<file path="config.mk">
export PLATFORM = asap7
export DESIGN_NAME = imem_loader
export DESIGN_NICKNAME = d
export VERILOG_FILES = /design/src/rtl/imem_loader_pkg.sv /design/src/rtl/imem_loader.sv
export SDC_FILE = /design/constraint.sdc
export NUM_CORES = 1
export LEC_CHECK = 0
export BUFFER_PORTS_ARGS = -buffer_cell BUFx2_ASAP7_75t_R
export CORE_MARGIN = 1.5
export CORE_UTILIZATION = 37
export CORNER = TC
export DETAILED_ROUTE_END_ITERATION = 10
export GPL_ROUTABILITY_DRIVEN = 0
export PLACE_DENSITY = 0.59
export SYNTH_ARGS = -nofsm -noshare
export SYNTH_HDL_FRONTEND = slang
export SYNTH_SLANG_ARGS = --single-unit
</file>
<file path="constraint.sdc">
# times in ps, capacitances in fF
create_clock -name w_clk -period 792 [get_ports w_clk]
set_clock_uncertainty 15 [all_clocks]
set_input_delay 118.8 -clock w_clk [delete_from_list [all_inputs] [get_ports w_clk]]
set_output_delay 118.8 -clock w_clk [all_outputs]
set_load 1 [all_outputs]
</file>
<file path="src/rtl/imem_loader_pkg.sv">
// imem_loader_pkg: shared definitions for the instruction-memory byte loader.
//   - default geometry of the target memory (word-address width, depth)
//   - 3-bit loader state encoding
//   - small helpers for the running checksum and the byte-accepting states
package imem_loader_pkg;

  localparam int DEF_ADDR_W = 11;
  localparam int DEF_DEPTH  = 2048;

  typedef enum logic [2:0] {
    ST_IDLE  = 3'd0,
    ST_LEN0  = 3'd1,
    ST_LEN1  = 3'd2,
    ST_DATA  = 3'd3,
    ST_WRITE = 3'd4,
    ST_CSUM  = 3'd5,
    ST_DONE  = 3'd6,
    ST_ERR   = 3'd7
  } state_e;

  // Running XOR over the length bytes and every data byte.
  function automatic logic [7:0] csum_update(input logic [7:0] csum, input logic [7:0] data);
    return csum ^ data;
  endfunction

  // States in which the loader pulls a byte from the stream.
  function automatic logic accepts_bytes(input state_e st);
    logic acc;
    case (st)
      ST_LEN0, ST_LEN1, ST_DATA, ST_CSUM: acc = 1'b1;
      default:                            acc = 1'b0;
    endcase
    return acc;
  endfunction

endpackage

</file>
<file path="src/rtl/imem_loader.sv">
// imem_loader: framed byte-stream program loader for the instruction memory.
// Frame: length L (2 bytes, LSB first), 4*L data bytes (little-endian words),
// one checksum byte = XOR of the length and data bytes. The processor is held
// (w_hold=1) until a frame with a matching checksum has been written.
// Ports:
//   w_clk, w_rst_n           clock, asynchronous active-low reset
//   w_start                  single-cycle load request (honoured in IDLE/DONE/ERR)
//   w_byte_valid/w_byte      byte source, transfer when valid && ready
//   w_byte_ready             loader accepts a byte this cycle
//   w_mem_we/addr/din        instruction-memory write port, one pulse per word
//   w_hold, w_done, w_err    processor hold, load success / failure levels
//   w_word_cnt               words written in the current load
module imem_loader
  import imem_loader_pkg::*;
#(
  parameter int ADDR_W = DEF_ADDR_W,
  parameter int DEPTH  = DEF_DEPTH
) (
  input  logic              w_clk,
  input  logic              w_rst_n,
  input  logic              w_start,
  input  logic              w_byte_valid,
  input  logic [7:0]        w_byte,
  output logic              w_byte_ready,
  output logic              w_mem_we,
  output logic [ADDR_W-1:0] w_mem_addr,
  output logic [31:0]       w_mem_din,
  output logic              w_hold,
  output logic              w_done,
  output logic              w_err,
  output logic [15:0]       w_word_cnt
);

  state_e state_r;
  state_e next_state_s;

  // Datapath registers
  logic [15:0] len_r;
  logic [1:0]  byte_idx_r;
  logic [15:0] word_idx_r;
  logic [7:0]  csum_r;
  logic [31:0] shift_r;

  // Output registers and their next values
  logic              ready_r, ready_nxt_s;
  logic              we_r, we_nxt_s;
  logic [ADDR_W-1:0] addr_r, addr_nxt_s;
  logic [31:0]       din_r, din_nxt_s;
  logic              hold_r, hold_nxt_s;
  logic              done_r, done_nxt_s;
  logic              err_r, err_nxt_s;
  logic [15:0]       cnt_r, cnt_nxt_s;

  logic        xfer_s;
  logic        restart_s;
  logic [15:0] len_full_s;
  logic        len_too_big_s;
  logic        len_zero_s;
  logic        last_word_s;
  logic [31:0] shift_next_s;

  // ready_r mirrors the current state, so it is the handshake qualifier.
  assign xfer_s        = w_byte_valid && ready_r;
  assign restart_s     = w_start && ((state_r == ST_IDLE) || (state_r == ST_DONE) || (state_r == ST_ERR));
  assign len_full_s    = {w_byte, len_r[7:0]};
  assign len_too_big_s = ({16'd0, len_full_s} > 32'(DEPTH));
  assign len_zero_s    = (len_full_s == 16'd0);
  assign last_word_s   = ((word_idx_r + 16'd1) == len_r);
  // New byte enters at the top so the first byte ends up in bits 7:0.
  assign shift_next_s  = {w_byte, shift_r[31:8]};

  // State register
  always_ff @(posedge w_clk or negedge w_rst_n) begin
    if (!w_rst_n) begin
      state_r <= ST_IDLE;
    end else begin
      state_r <= next_state_s;
    end
  end

  // Next-state decode
  always_comb begin
    next_state_s = state_r;
    case (state_r)
      ST_IDLE, ST_DONE, ST_ERR: begin
        if (restart_s) next_state_s = ST_LEN0;
        else           next_state_s = state_r;
      end
      ST_LEN0: begin
        if (xfer_s) next_state_s = ST_LEN1;
        else        next_state_s = ST_LEN0;
      end
      ST_LEN1: begin
        if (!xfer_s)            next_state_s = ST_LEN1;
        else if (len_too_big_s) next_state_s = ST_ERR;
        else if (len_zero_s)    next_state_s = ST_CSUM;
        else                    next_state_s = ST_DATA;
      end
      ST_DATA: begin
        if (xfer_s && (byte_idx_r == 2'd3)) next_state_s = ST_WRITE;
        else                                next_state_s = ST_DATA;
      end
      ST_WRITE: begin
        if (last_word_s) next_state_s = ST_CSUM;
        else             next_state_s = ST_DATA;
      end
      ST_CSUM: begin
        if (!xfer_s)               next_state_s = ST_CSUM;
        else if (w_byte == csum_r) next_state_s = ST_DONE;
        else                       next_state_s = ST_ERR;
      end
      default: next_state_s = ST_IDLE;
    endcase
  end

  // Length, word assembly, indices and running checksum
  always_ff @(posedge w_clk or negedge w_rst_n) begin
    if (!w_rst_n) begin
      len_r      <= 16'd0;
      byte_idx_r <= 2'd0;
      word_idx_r <= 16'd0;
      csum_r     <= 8'd0;
      shift_r    <= 32'd0;
    end else if (restart_s) begin
      len_r      <= 16'd0;
      byte_idx_r <= 2'd0;
      word_idx_r <= 16'd0;
      csum_r     <= 8'd0;
      shift_r    <= 32'd0;
    end else begin
      case (state_r)
        ST_LEN0: begin
          if (xfer_s) begin
            len_r[7:0] <= w_byte;
            csum_r     <= csum_update(csum_r, w_byte);
          end
        end
        ST_LEN1: begin
          if (xfer_s) begin
            len_r[15:8] <= w_byte;
            csum_r      <= csum_update(csum_r, w_byte);
          end
        end
        ST_DATA: begin
          if (xfer_s) begin
            shift_r    <= shift_next_s;
            byte_idx_r <= byte_idx_r + 2'd1;
            csum_r     <= csum_update(csum_r, w_byte);
          end
        end
        ST_WRITE: begin
          word_idx_r <= word_idx_r + 16'd1;
        end
        default: begin
        end
      endcase
    end
  end

  // Output decode: next values of the registered outputs, keyed on the next state
  always_comb begin
    ready_nxt_s = accepts_bytes(next_state_s);
    we_nxt_s    = (next_state_s == ST_WRITE);
    hold_nxt_s  = (next_state_s != ST_DONE);
    done_nxt_s  = (next_state_s == ST_DONE);
    err_nxt_s   = (next_state_s == ST_ERR);
    // WRITE is only entered from DATA on the 4th byte, so shift_next_s is the full word.
    if (next_state_s == ST_WRITE) begin
      addr_nxt_s = word_idx_r[ADDR_W-1:0];
      din_nxt_s  = shift_next_s;
    end else begin
      addr_nxt_s = addr_r;
      din_nxt_s  = din_r;
    end
    if (restart_s) begin
      cnt_nxt_s = 16'd0;
    end else if (state_r == ST_WRITE) begin
      cnt_nxt_s = cnt_r + 16'd1;
    end else begin
      cnt_nxt_s = cnt_r;
    end
  end

  // Output registers
  always_ff @(posedge w_clk or negedge w_rst_n) begin
    if (!w_rst_n) begin
      ready_r <= 1'b0;
      we_r    <= 1'b0;
      addr_r  <= '0;
      din_r   <= 32'd0;
      hold_r  <= 1'b1;
      done_r  <= 1'b0;
      err_r   <= 1'b0;
      cnt_r   <= 16'd0;
    end else begin
      ready_r <= ready_nxt_s;
      we_r    <= we_nxt_s;
      addr_r  <= addr_nxt_s;
      din_r   <= din_nxt_s;
      hold_r  <= hold_nxt_s;
      done_r  <= done_nxt_s;
      err_r   <= err_nxt_s;
      cnt_r   <= cnt_nxt_s;
    end
  end

  assign w_byte_ready = ready_r;
  assign w_mem_we     = we_r;
  assign w_mem_addr   = addr_r;
  assign w_mem_din    = din_r;
  assign w_hold       = hold_r;
  assign w_done       = done_r;
  assign w_err        = err_r;
  assign w_word_cnt   = cnt_r;

endmodule

</file>
==> summary.md, run 1 <==
| Metric | Value |
|---|---|
| RR Startpoint | state_r[1] |
| GR Overflow Total | 0 |
| CP delay by family, top | buffers and inverters |
| Post-CTS Setup Repair Bufs | 0 |
| Crit-path cells | INVx1 -> AND3x1 -> BUFx3 -> NAND2x1 -> INVx2 -> BUFx6f -> NAND2x1 -> OA21x2 |
| Chip Height | 19.6 um |
| Hpwl dp | 1330 um |
| Slowest stage cell, crit path | DFFASRHQNx1 |
| Post-layout min period | 468 ps |
| CP required | 842 ps |
| WHS | 42.5 ps |
| Rows | 60 |
| Yosys reg bits | 133 |
| Clk pwr share | 24.0% |
| Input/output buffers | 75 |
| Vias/cell | 6.74 |
| Final wirelength | 2000 um |
| Yosys warnings | 1 |
| Predominant post-synthesis flop cell | DFFASRHQNx1 |
| Seq/Total Area, Yosys | 49.6% |
| Reg2Reg Depth | 8 |
| Worst-skew pair later-pin latency | 87 ps |
| Maxcap violations | 0 |
| Pins Over Slew Limit | 0 |
| Avg WL per Cell | 1.99 um |
| Total CTS buffers | 17 |
| CTS Sinks | 133 |
| Worst hold stages | 1 |
| Most common cell on crit path | NAND2x1 |
| HP Class | reg -> reg |
| Final Setup Violations | 0 |
| Max stage delay on crit path | 91 ps |
| Seq pwr share | 38.6% |
| Largest net degree at the start of global routing | 134 |
| Internal power | 549 uW |
| Cell count after synthesis | 689 |
| Final Hold Vio Count | 0 |
| LEAKAGE | 0.0814 uW |
| Hold Path Sink | shift_r[13] |
| Fin cells | 1004 |
| Resized Gates After CTS | 0 |
| Critical Path Start Type | register |
| R2r setup slk | 324 ps |
| Area taken by multi-input logic gates | 43.4 sq um |
| Number of fillers in the final layout | 1388 |
| Post-layout net count | 883 |
| Worst Path Max Fanout | 71 |
| Final antenna diode count | 0 |
| Global-route usage over all layers | 6.36% |
| Vias in the first global route | 6006 |
| Mapped Area | 102 sq um |
| CTS HTree Levels | 4 |
| Post-synth cell types | 35 |
| First-pass GRT wire length | 3190 um |
| Sw power | 294 uW |
| Die Width | 19.6 um |
| Layout cell share with drive strength beyond 1 | 28.6% |
| Worst R2R End | w_mem_addr[6] |
| Drc violations | 0 |
| CORE AREA | 268 sq um |
| RSZ-0062 raised after global routing | no |
| DRT M2 WL | 889 um |
| Initial Util | 38.0% |
| Worst-case vdd ir drop | 3.16 mV |
| Reg clk slew, reported paths | 16 ps |
| Post-CTS Hold Fix Bufs | 0 |
| Most frequent cells in the layout | 133 x DFFASRHQNx1, 133 x TIEHIx1, 84 x INVx1, 75 x BUFx2, 73 x NAND2x1 |
| Logic pwr share | 37.4% |
| Synth Area per Inst | 0.148 sq um |
| PwrDens | 7140 nW/um^2 |
| Slew HR | 10.4% |
| Total negative setup slack | 0 ps |
| Root Buffer | BUFx4 |
| WP buf/inv | 4 |
| Final worst-path cycle share | 59.0% |
| WL M4 | 168 um |
| IO Count | 76 |
| Crit Path Class | reg -> reg |
| Setup crit end kind | register |
| Clock buffer depth | 2 |
| Min-delay src | shift_r[21] |
| Max Clock Freq | 2.14 GHz |
| TritonCTS clock tree | done |
| DRT iter0 DRCs | 215 |
| Tightest Pin Transition | 287 ps |
| Drt pass-1 iters | 4 |
| Remaining antenna violation count | 0 |
| M3 WL | 897 um |
| Placed Cells | 972 |
| Via count | 6765 |
| Crit path DAT | 518 ps |
| Die area | 383 sq um |
| Ys async rst share | 100% |
| Outcome | complete, no violations |
| Area grow syn2layout | 16.2% |
| Switching part of the total power | 34.9% |
| Sequential Area | 50.4 sq um |
-- final cells by class --
| class | instances | area share, % |
|---|---|---|
| well taps | 120 | 2.96 |
| tie cells | 133 | 4.92 |
| repair buffers | 79 | 5.05 |
| inverters | 85 | 3.16 |
| flip-flops and latches | 133 | 42.7 |
| clock inverters | 11 | 1.11 |
| multi-input cells | 422 | 36.7 |
| clock buffers | 21 | 3.41 |
-- synthesized netlist by cell type (4+ instances only) --
cell type / count / share of area [%]
AND2x2: 10 / 0.86
AND3x1: 46 / 4.0
AND4x1: 9 / 0.90
AO21x1: 32 / 2.8
AOI21x1: 8 / 0.92
BUFx2: 36 / 2.6
BUFx3: 4 / 0.34
BUFx6f: 6 / 0.86
DFFASRHQNx1: 133 / 50
INVx1: 85 / 3.7
NAND2x1: 73 / 6.3
NOR2x1: 14 / 1.2
OA211x2: 26 / 3.0
OA21x2: 58 / 5.8
OAI21x1: 33 / 3.8
OR2x2: 9 / 0.77
OR3x1: 38 / 3.3
OR4x1: 13 / 1.3
XNOR2x2: 17 / 2.7
XOR2x2: 13 / 2.1
-- logic make-up (layout without fill, tap and decap cells) --
| kind of cell | after synthesis | in the layout | share of synthesized area [%] |
|---|---|---|---|
| flops | 133 | 133 | 49.6 |
| simple gates | 221 | 221 | 19.6 |
| other cells | 1 | 133 | 0.0430 |
| buf+inv | 133 | 196 | 7.67 |
| xor+xnor | 32 | 32 | 5.08 |
| compound gates | 169 | 169 | 18.0 |
-- registers in the layout (all words and copies together), names as in the netlist, 3 cells and up --
register and count:
state_r 3, word_idx_r 16, w_mem_din 32, len_r 16, w_word_cnt 16, w_mem_addr 11
csum_r 8, shift_r 24
-- metal layers --
metal,track usage [%],part of all wire [%],up-vias
M1,-,-,2527
M2,16.7,44,3846
M3,11.3,45,340
M4,2.18,8.4,52
M5,1.39,2.2,0
M6,0,0,0
M7,0,0,-
-- worst max-delay path by stage --
stage,endpoint,cells after the start,start
2_1_floorplan,w_byte_ready,10,word_idx_r[2]
3_3_place_gp,w_mem_addr[8],8,w_byte_valid
3_5_place_dp,w_mem_addr[9],8,w_byte_valid
4_1_cts,w_mem_addr[9],8,state_r[0]
5_1_grt,w_mem_addr[9],8,state_r[0]
6_report,w_mem_addr[6],8,state_r[1]
-- per-stage QoR --
step,area [sq um],utilization (%),power [uW],setup slack [ps]
floorplan,107,-,583,398
global placement,113,42.1,645,336
detailed placement,113,42.1,647,335
CTS,118,44.1,849,351
global route,118,44.1,878,312
finish,118,44.1,843,324
-- power by group through the flow --
stage | combinational [uW] | sequential (uW) | clock [uW]
after global routing | 336 | 330 | 212
after floorplan | 270 | 314 | 0
after detailed placement | 318 | 330 | 0
final | 316 | 325 | 203
after global placement | 316 | 330 | 0
after CTS | 319 | 326 | 204
No activity file was read; power rests on OpenSTA's default activity.
==> run 2, diff against run 1 <==
--- a/config.mk
+++ b/config.mk
@@ -11,7 +11,7 @@
 export CORNER = TC
 export DETAILED_ROUTE_END_ITERATION = 10
 export GPL_ROUTABILITY_DRIVEN = 0
-export PLACE_DENSITY = 0.59
+export PLACE_DENSITY = 0.61
 export SYNTH_ARGS = -nofsm -noshare
 export SYNTH_HDL_FRONTEND = slang
 export SYNTH_SLANG_ARGS = --single-unit
==> constraint.sdc (replaced) <==
# times in ps, capacitances in fF
create_clock -name w_clk -period 418 [get_ports w_clk]
set_clock_uncertainty 15 [all_clocks]
set_input_delay 62.7 -clock w_clk [delete_from_list [all_inputs] [get_ports w_clk]]
set_output_delay 62.7 -clock w_clk [all_outputs]
set_load 1 [all_outputs]
==> run 2 against run 1 <==
- non-clock buffer count up 27
- wire length up 1.3%
- sequential share of layout area down 0.96 points
- final cell count up 2.7%
- largest cell class unchanged
==> summary.md, run 2 (same netlist as run 1, synthesis figures left out) <==
| Metric | Value |
|---|---|
| Remaining antenna violation count | 0 |
| Crit Path Class | reg -> reg |
| Worst-skew pair later-pin latency | 85 ps |
| Via count | 6851 |
| Reg clk slew, reported paths | 17 ps |
| Final Setup Violations | 0 |
| Max Clock Freq | 2.59 GHz |
| M3 WL | 906 um |
| RSZ-0062 raised after global routing | no |
| Root Buffer | BUFx4 |
| GR Overflow Total | 0 |
| Pins Over Slew Limit | 0 |
| Slew HR | 53.7% |
| Place WS | 33.7 ps |
| Outcome | complete, no violations |
| Avg WL per Cell | 1.96 um |
| Input/output buffers | 75 |
| DRT M2 WL | 889 um |
| Largest register FFs | 32 |
| CTS HTree Levels | 4 |
| Worst-case vdd ir drop | 6.04 mV |
| IO Count | 76 |
| Maxcap violations | 0 |
| CORE AREA | 268 sq um |
| Global-route usage over all layers | 6.45% |
| First-pass GRT wire length | 3180 um |
| Final worst-path cycle share | 92.5% |
| Finished Cell Area | 121 sq um |
| Seq pwr share | 37.3% |
| Post-route setup slack | 31.4 ps |
| Total CTS buffers | 17 |
| Final wirelength | 2030 um |
| Die area | 383 sq um |
| Fin cells | 1031 |
| Hpwl dp | 1440 um |
| Worst Path Max Fanout | 4 |
| TritonCTS clock tree | done |
| Largest net degree at the start of global routing | 58 |
| Clk pwr share | 24.1% |
| CP required | 468 ps |
| LEAKAGE | 0.0863 uW |
| Vias/cell | 6.65 |
| Post-CTS Hold Fix Bufs | 2 |
| Most frequent cells in the layout | 133 x DFFASRHQNx1, 133 x TIEHIx1, 84 x INVx1, 78 x BUFx2, 73 x NAND2x1 |
| Post-CTS Setup Repair Bufs | 0 |
| Final antenna diode count | 0 |
| Drt pass-1 iters | 3 |
| Rows | 60 |
| Sw power | 561 uW |
| WHS | 0.372 ps |
| PwrDens | 13400 nW/um^2 |
| Critical Path Start Type | register |
| Tightest Pin Transition | 148 ps |
| Post-layout min period | 387 ps |
| Setup crit end kind | register |
| Final Hold Vio Count | 0 |
| Resized Gates After CTS | 0 |
| Total negative setup slack | 0 ps |
| Reg2Reg Depth | 8 |
| Layout cell share with drive strength beyond 1 | 30.7% |
| Switching part of the total power | 34.6% |
| CTS Sinks | 133 |
| Placed Cells | 996 |
| DRT iter0 DRCs | 196 |
| Logic pwr share | 38.7% |
| Placed cell area | 115 sq um |
| Vias in the first global route | 5954 |
| Clock buffer depth | 2 |
| Initial Util | 38.0% |
| Chip Height | 19.6 um |
| Crit path DAT | 436 ps |
| Drc violations | 0 |
| Top Layer Used | M5 |
| WL M4 | 181 um |
| Post-layout net count | 910 |
| Internal power | 1060 uW |
| Die Width | 19.6 um |
| HP Class | in -> async |
| Area grow syn2layout | 18.9% |
run 2: cell types whose count changed in the layout (fill, tap and decap cells not counted), sizes merged:
cell	change
BUF	+28
INV	-2
CKINVDC	+1
run 2: path summary, 6_finish.rpt:
path	from	endpoint	slack, ps
worst max-delay path	w_word_cnt[0]	w_word_cnt[12]	31
worst min-delay path	w_rst_n	w_mem_din[6]	0.4
worst max register to register	w_word_cnt[0]	w_word_cnt[12]	31
worst min register to register	shift_r[19]	shift_r[11]	40
max in group asynchronous	w_rst_n	w_word_cnt[8]	275
min in group w_clk	w_byte[0]	shift_r[24]	6
run 2: layout make-up:
class,instances,area [sq um]
fillers,1420,147
flip-flops and latches,133,50.4
multi-input cells,422,43.4
repair buffers,106,8.34
tie cells,133,5.82
clock buffers,22,4.26
inverters,85,3.73
well taps,120,3.50
clock inverters,10,1.43
run 2: metrics by stage:
step | util, % | total power [uW]
global placement | 43.0 | 1240
floorplan | - | 1110
finish | 45.2 | 1620
CTS | 45.1 | 1630
detailed placement | 43.0 | 1240
global route | 45.2 | 1690
run 2: worst max-delay path, cell delays in order (launching register included):
cell and delay [ps]:
DFFASRHQNx1 72, OR3x1 39, OR4x1 46, OR4x1 52
OR3x1 40, OR2x2 28, OR3x1 34, NAND2x1 13
AND3x2 29
run 2: layer usage:
layer | GRT usage, % | up-vias
M1 | - | 2580
M2 | 16.6 | 3889
M3 | 11.5 | 332
M4 | 2.14 | 50
M5 | 1.70 | 0
M6 | 0 | 0
M7 | 0 | -
run 2: power by group through the flow:
stage	registers [uW]	logic, uW	clock network, uW
6_report	604	627	391
5_1_grt	612	664	410
4_1_cts	606	632	395
3_5_place_dp	613	628	0
3_3_place_gp	613	625	0
2_1_floorplan	595	511	0
==> run 3, diff against run 2 <==
--- a/config.mk
+++ b/config.mk
@@ -12,6 +12,7 @@
 export DETAILED_ROUTE_END_ITERATION = 10
 export GPL_ROUTABILITY_DRIVEN = 0
 export PLACE_DENSITY = 0.61
+export RECOVER_POWER = 100
 export SYNTH_ARGS = -nofsm -noshare
 export SYNTH_HDL_FRONTEND = slang
 export SYNTH_SLANG_ARGS = --single-unit
==> run 3 against run 2 <==
- power about the same
- combinational power hardly changed
- critical path depth shrank 1
- hold slack improved by 5.0 ps
- utilization decreased by 0.093 points
- global-route usage did not move
- sequential cell count is the same
- wire length is essentially flat
- clock-buffer cell count is the same
- final cell count unchanged
- register-to-register slack lost 4 ps
- via count rose by 0.28%
- critical endpoint is now word_idx_r[6]
- largest power group unchanged
- highest routed layer unchanged
==> summary.md, run 3 (same netlist as run 1, synthesis figures left out) <==
| Metric | Value |
|---|---|
| Outcome | complete, no violations |
| Root Buffer | BUFx4 |
| Seq pwr share | 37.3% |
| Post-CTS Hold Fix Bufs | 2 |
| Area grow syn2layout | 18.7% |
| Largest net degree at the start of global routing | 58 |
| Vias/cell | 6.66 |
| Post-CTS Setup Repair Bufs | 0 |
| CP required | 468 ps |
| Sw power | 561 uW |
| Post-layout min period | 390 ps |
| DRT iter0 DRCs | 210 |
| Total CTS buffers | 17 |
| Logic pwr share | 38.6% |
| Worst R2R End | word_idx_r[6] |
| Fin cells | 1031 |
| Worst-case vdd ir drop | 6.03 mV |
| First-pass GRT wire length | 3180 um |
| Chip Height | 19.6 um |
| Maxcap violations | 0 |
| Most frequent cells in the layout | 133 x DFFASRHQNx1, 133 x TIEHIx1, 85 x INVx1, 85 x BUFx2, 73 x NAND2x1 |
| Crit path DAT | 441 ps |
| Vias in the first global route | 5954 |
| Final Setup Violations | 0 |
| Internal power | 1060 uW |
| R2r setup slk | 28 ps |
| Most common cell on crit path | BUFx2 |
| Rows | 60 |
| Final worst-path cycle share | 93.3% |
| Slew HR | 20.1% |
| Resized Gates After CTS | 0 |
| CORE AREA | 268 sq um |
| Worst-skew pair later-pin latency | 85 ps |
| Setup crit end kind | register |
| PwrDens | 13400 nW/um^2 |
| RR Startpoint | state_r[0] |
| Total negative setup slack | 0 ps |
| Pins Over Slew Limit | 0 |
| Largest register FFs | 32 |
| Min-delay src | w_byte[0] |
| CP delay by family, top | buffers and inverters |
| Reg clk slew, reported paths | 15 ps |
| Switching part of the total power | 34.6% |
| TritonCTS clock tree | done |
| Critical Path Start Type | register |
| Crit Path Class | reg -> reg |
| Input/output buffers | 75 |
| GR Overflow Total | 0 |
| Post-layout net count | 910 |
| Global-route usage over all layers | 6.45% |
| Drc violations | 0 |
| Clk pwr share | 24.1% |
| IO Count | 76 |
| Worst hold stages | 2 |
| RSZ-0062 raised after global routing | no |
| Setup crit start | state_r[0] |
| Placed Cells | 996 |
| Layout cell share with drive strength beyond 1 | 30.6% |
| Hpwl dp | 1440 um |
| Total stage count of the critical path | 7 |
| Slowest stage cell, crit path | BUFx2 |
| LEAKAGE | 0.0857 uW |
| Max Clock Freq | 2.56 GHz |
| Via count | 6870 |
| Reg2Reg Depth | 7 |
| Final wirelength | 2030 um |
| CTS HTree Levels | 4 |
| Max stage delay on crit path | 90 ps |
| Crit-path cells | BUFx2 -> AND3x1 -> OAI21x1 -> BUFx2 -> AND2x2 -> AO21x1 -> OA21x2 |
| Die area | 383 sq um |
| Final antenna diode count | 0 |
| Avg WL per Cell | 1.97 um |
| Hold Path Sink | shift_r[24] |
| HP Class | in -> reg |
| WP buf/inv | 2 |
| Clock buffer depth | 2 |
| CTS Sinks | 133 |
| Remaining antenna violation count | 0 |
| Die Width | 19.6 um |
| Initial Util | 38.0% |
| Final Hold Vio Count | 0 |
| Tightest Pin Transition | 256 ps |
| Drt pass-1 iters | 3 |
| Worst Path Max Fanout | 56 |
[run 3: through the flow]
step | setup WS (ps) | hold WS (ps) | power (uW) | utilization (%) | instance area [sq um]
after CTS | 32.5 | 1.60 | 1630 | 45.1 | 121
after floorplan | 24.2 | 21.0 | 1110 | - | 107
after detailed placement | 33.7 | 47.3 | 1240 | 43.0 | 115
after global placement | 38.1 | 46.7 | 1240 | 43.0 | 115
after global routing | 12.5 | 1.71 | 1680 | 45.1 | 121
final | 27.8 | 5.34 | 1620 | 45.1 | 121
[run 3: worst reg2reg max path: stages, from the launching register on]
cell and delay, ps:
DFFASRHQNx1 69, BUFx2 39, AND3x1 27, OAI21x1 15, BUFx2 90, AND2x2 68, AO21x1 25, OA21x2 22
[run 3: worst max path at each step]
| stage | slack [ps] | to |
|---|---|---|
| 6_report | 28 | word_idx_r[6] |
| 5_1_grt | 13 | word_idx_r[11] |
| 2_1_floorplan | 24 | w_byte_ready |
| 3_3_place_gp | 38 | w_word_cnt[12] |
| 4_1_cts | 33 | w_word_cnt[12] |
| 3_5_place_dp | 34 | w_word_cnt[12] |
[run 3: power groups by stage]
stage / Sequential [uW] / Clock (uW) / Combinational (uW)
2_1_floorplan: 595 / 0 / 511
3_3_place_gp: 613 / 0 / 625
3_5_place_dp: 613 / 0 / 628
4_1_cts: 606 / 395 / 632
5_1_grt: 612 / 410 / 663
6_report: 604 / 390 / 626
[run 3: layer usage]
layer / global-route usage [%] / wire length, um
M7: 0 / 0
M6: 0 / 0
M5: 1.70 / 47
M4: 2.14 / 179
M3: 11.5 / 905
M2: 16.6 / 893
[run 3: layout make-up]
| cell class | instances | area [sq um] |
|---|---|---|
| Timing Repair Buffer | 106 | 8.11 |
| Sequential cell | 133 | 50.4 |
| Inverter | 85 | 3.72 |
| Clock inverter | 10 | 1.43 |
| Fill cell | 1426 | 147 |
| Tap cell | 120 | 3.50 |
| Clock buffer | 22 | 4.26 |
| Multi-Input combinational cell | 422 | 43.4 |
| Tie cell | 133 | 5.82 |
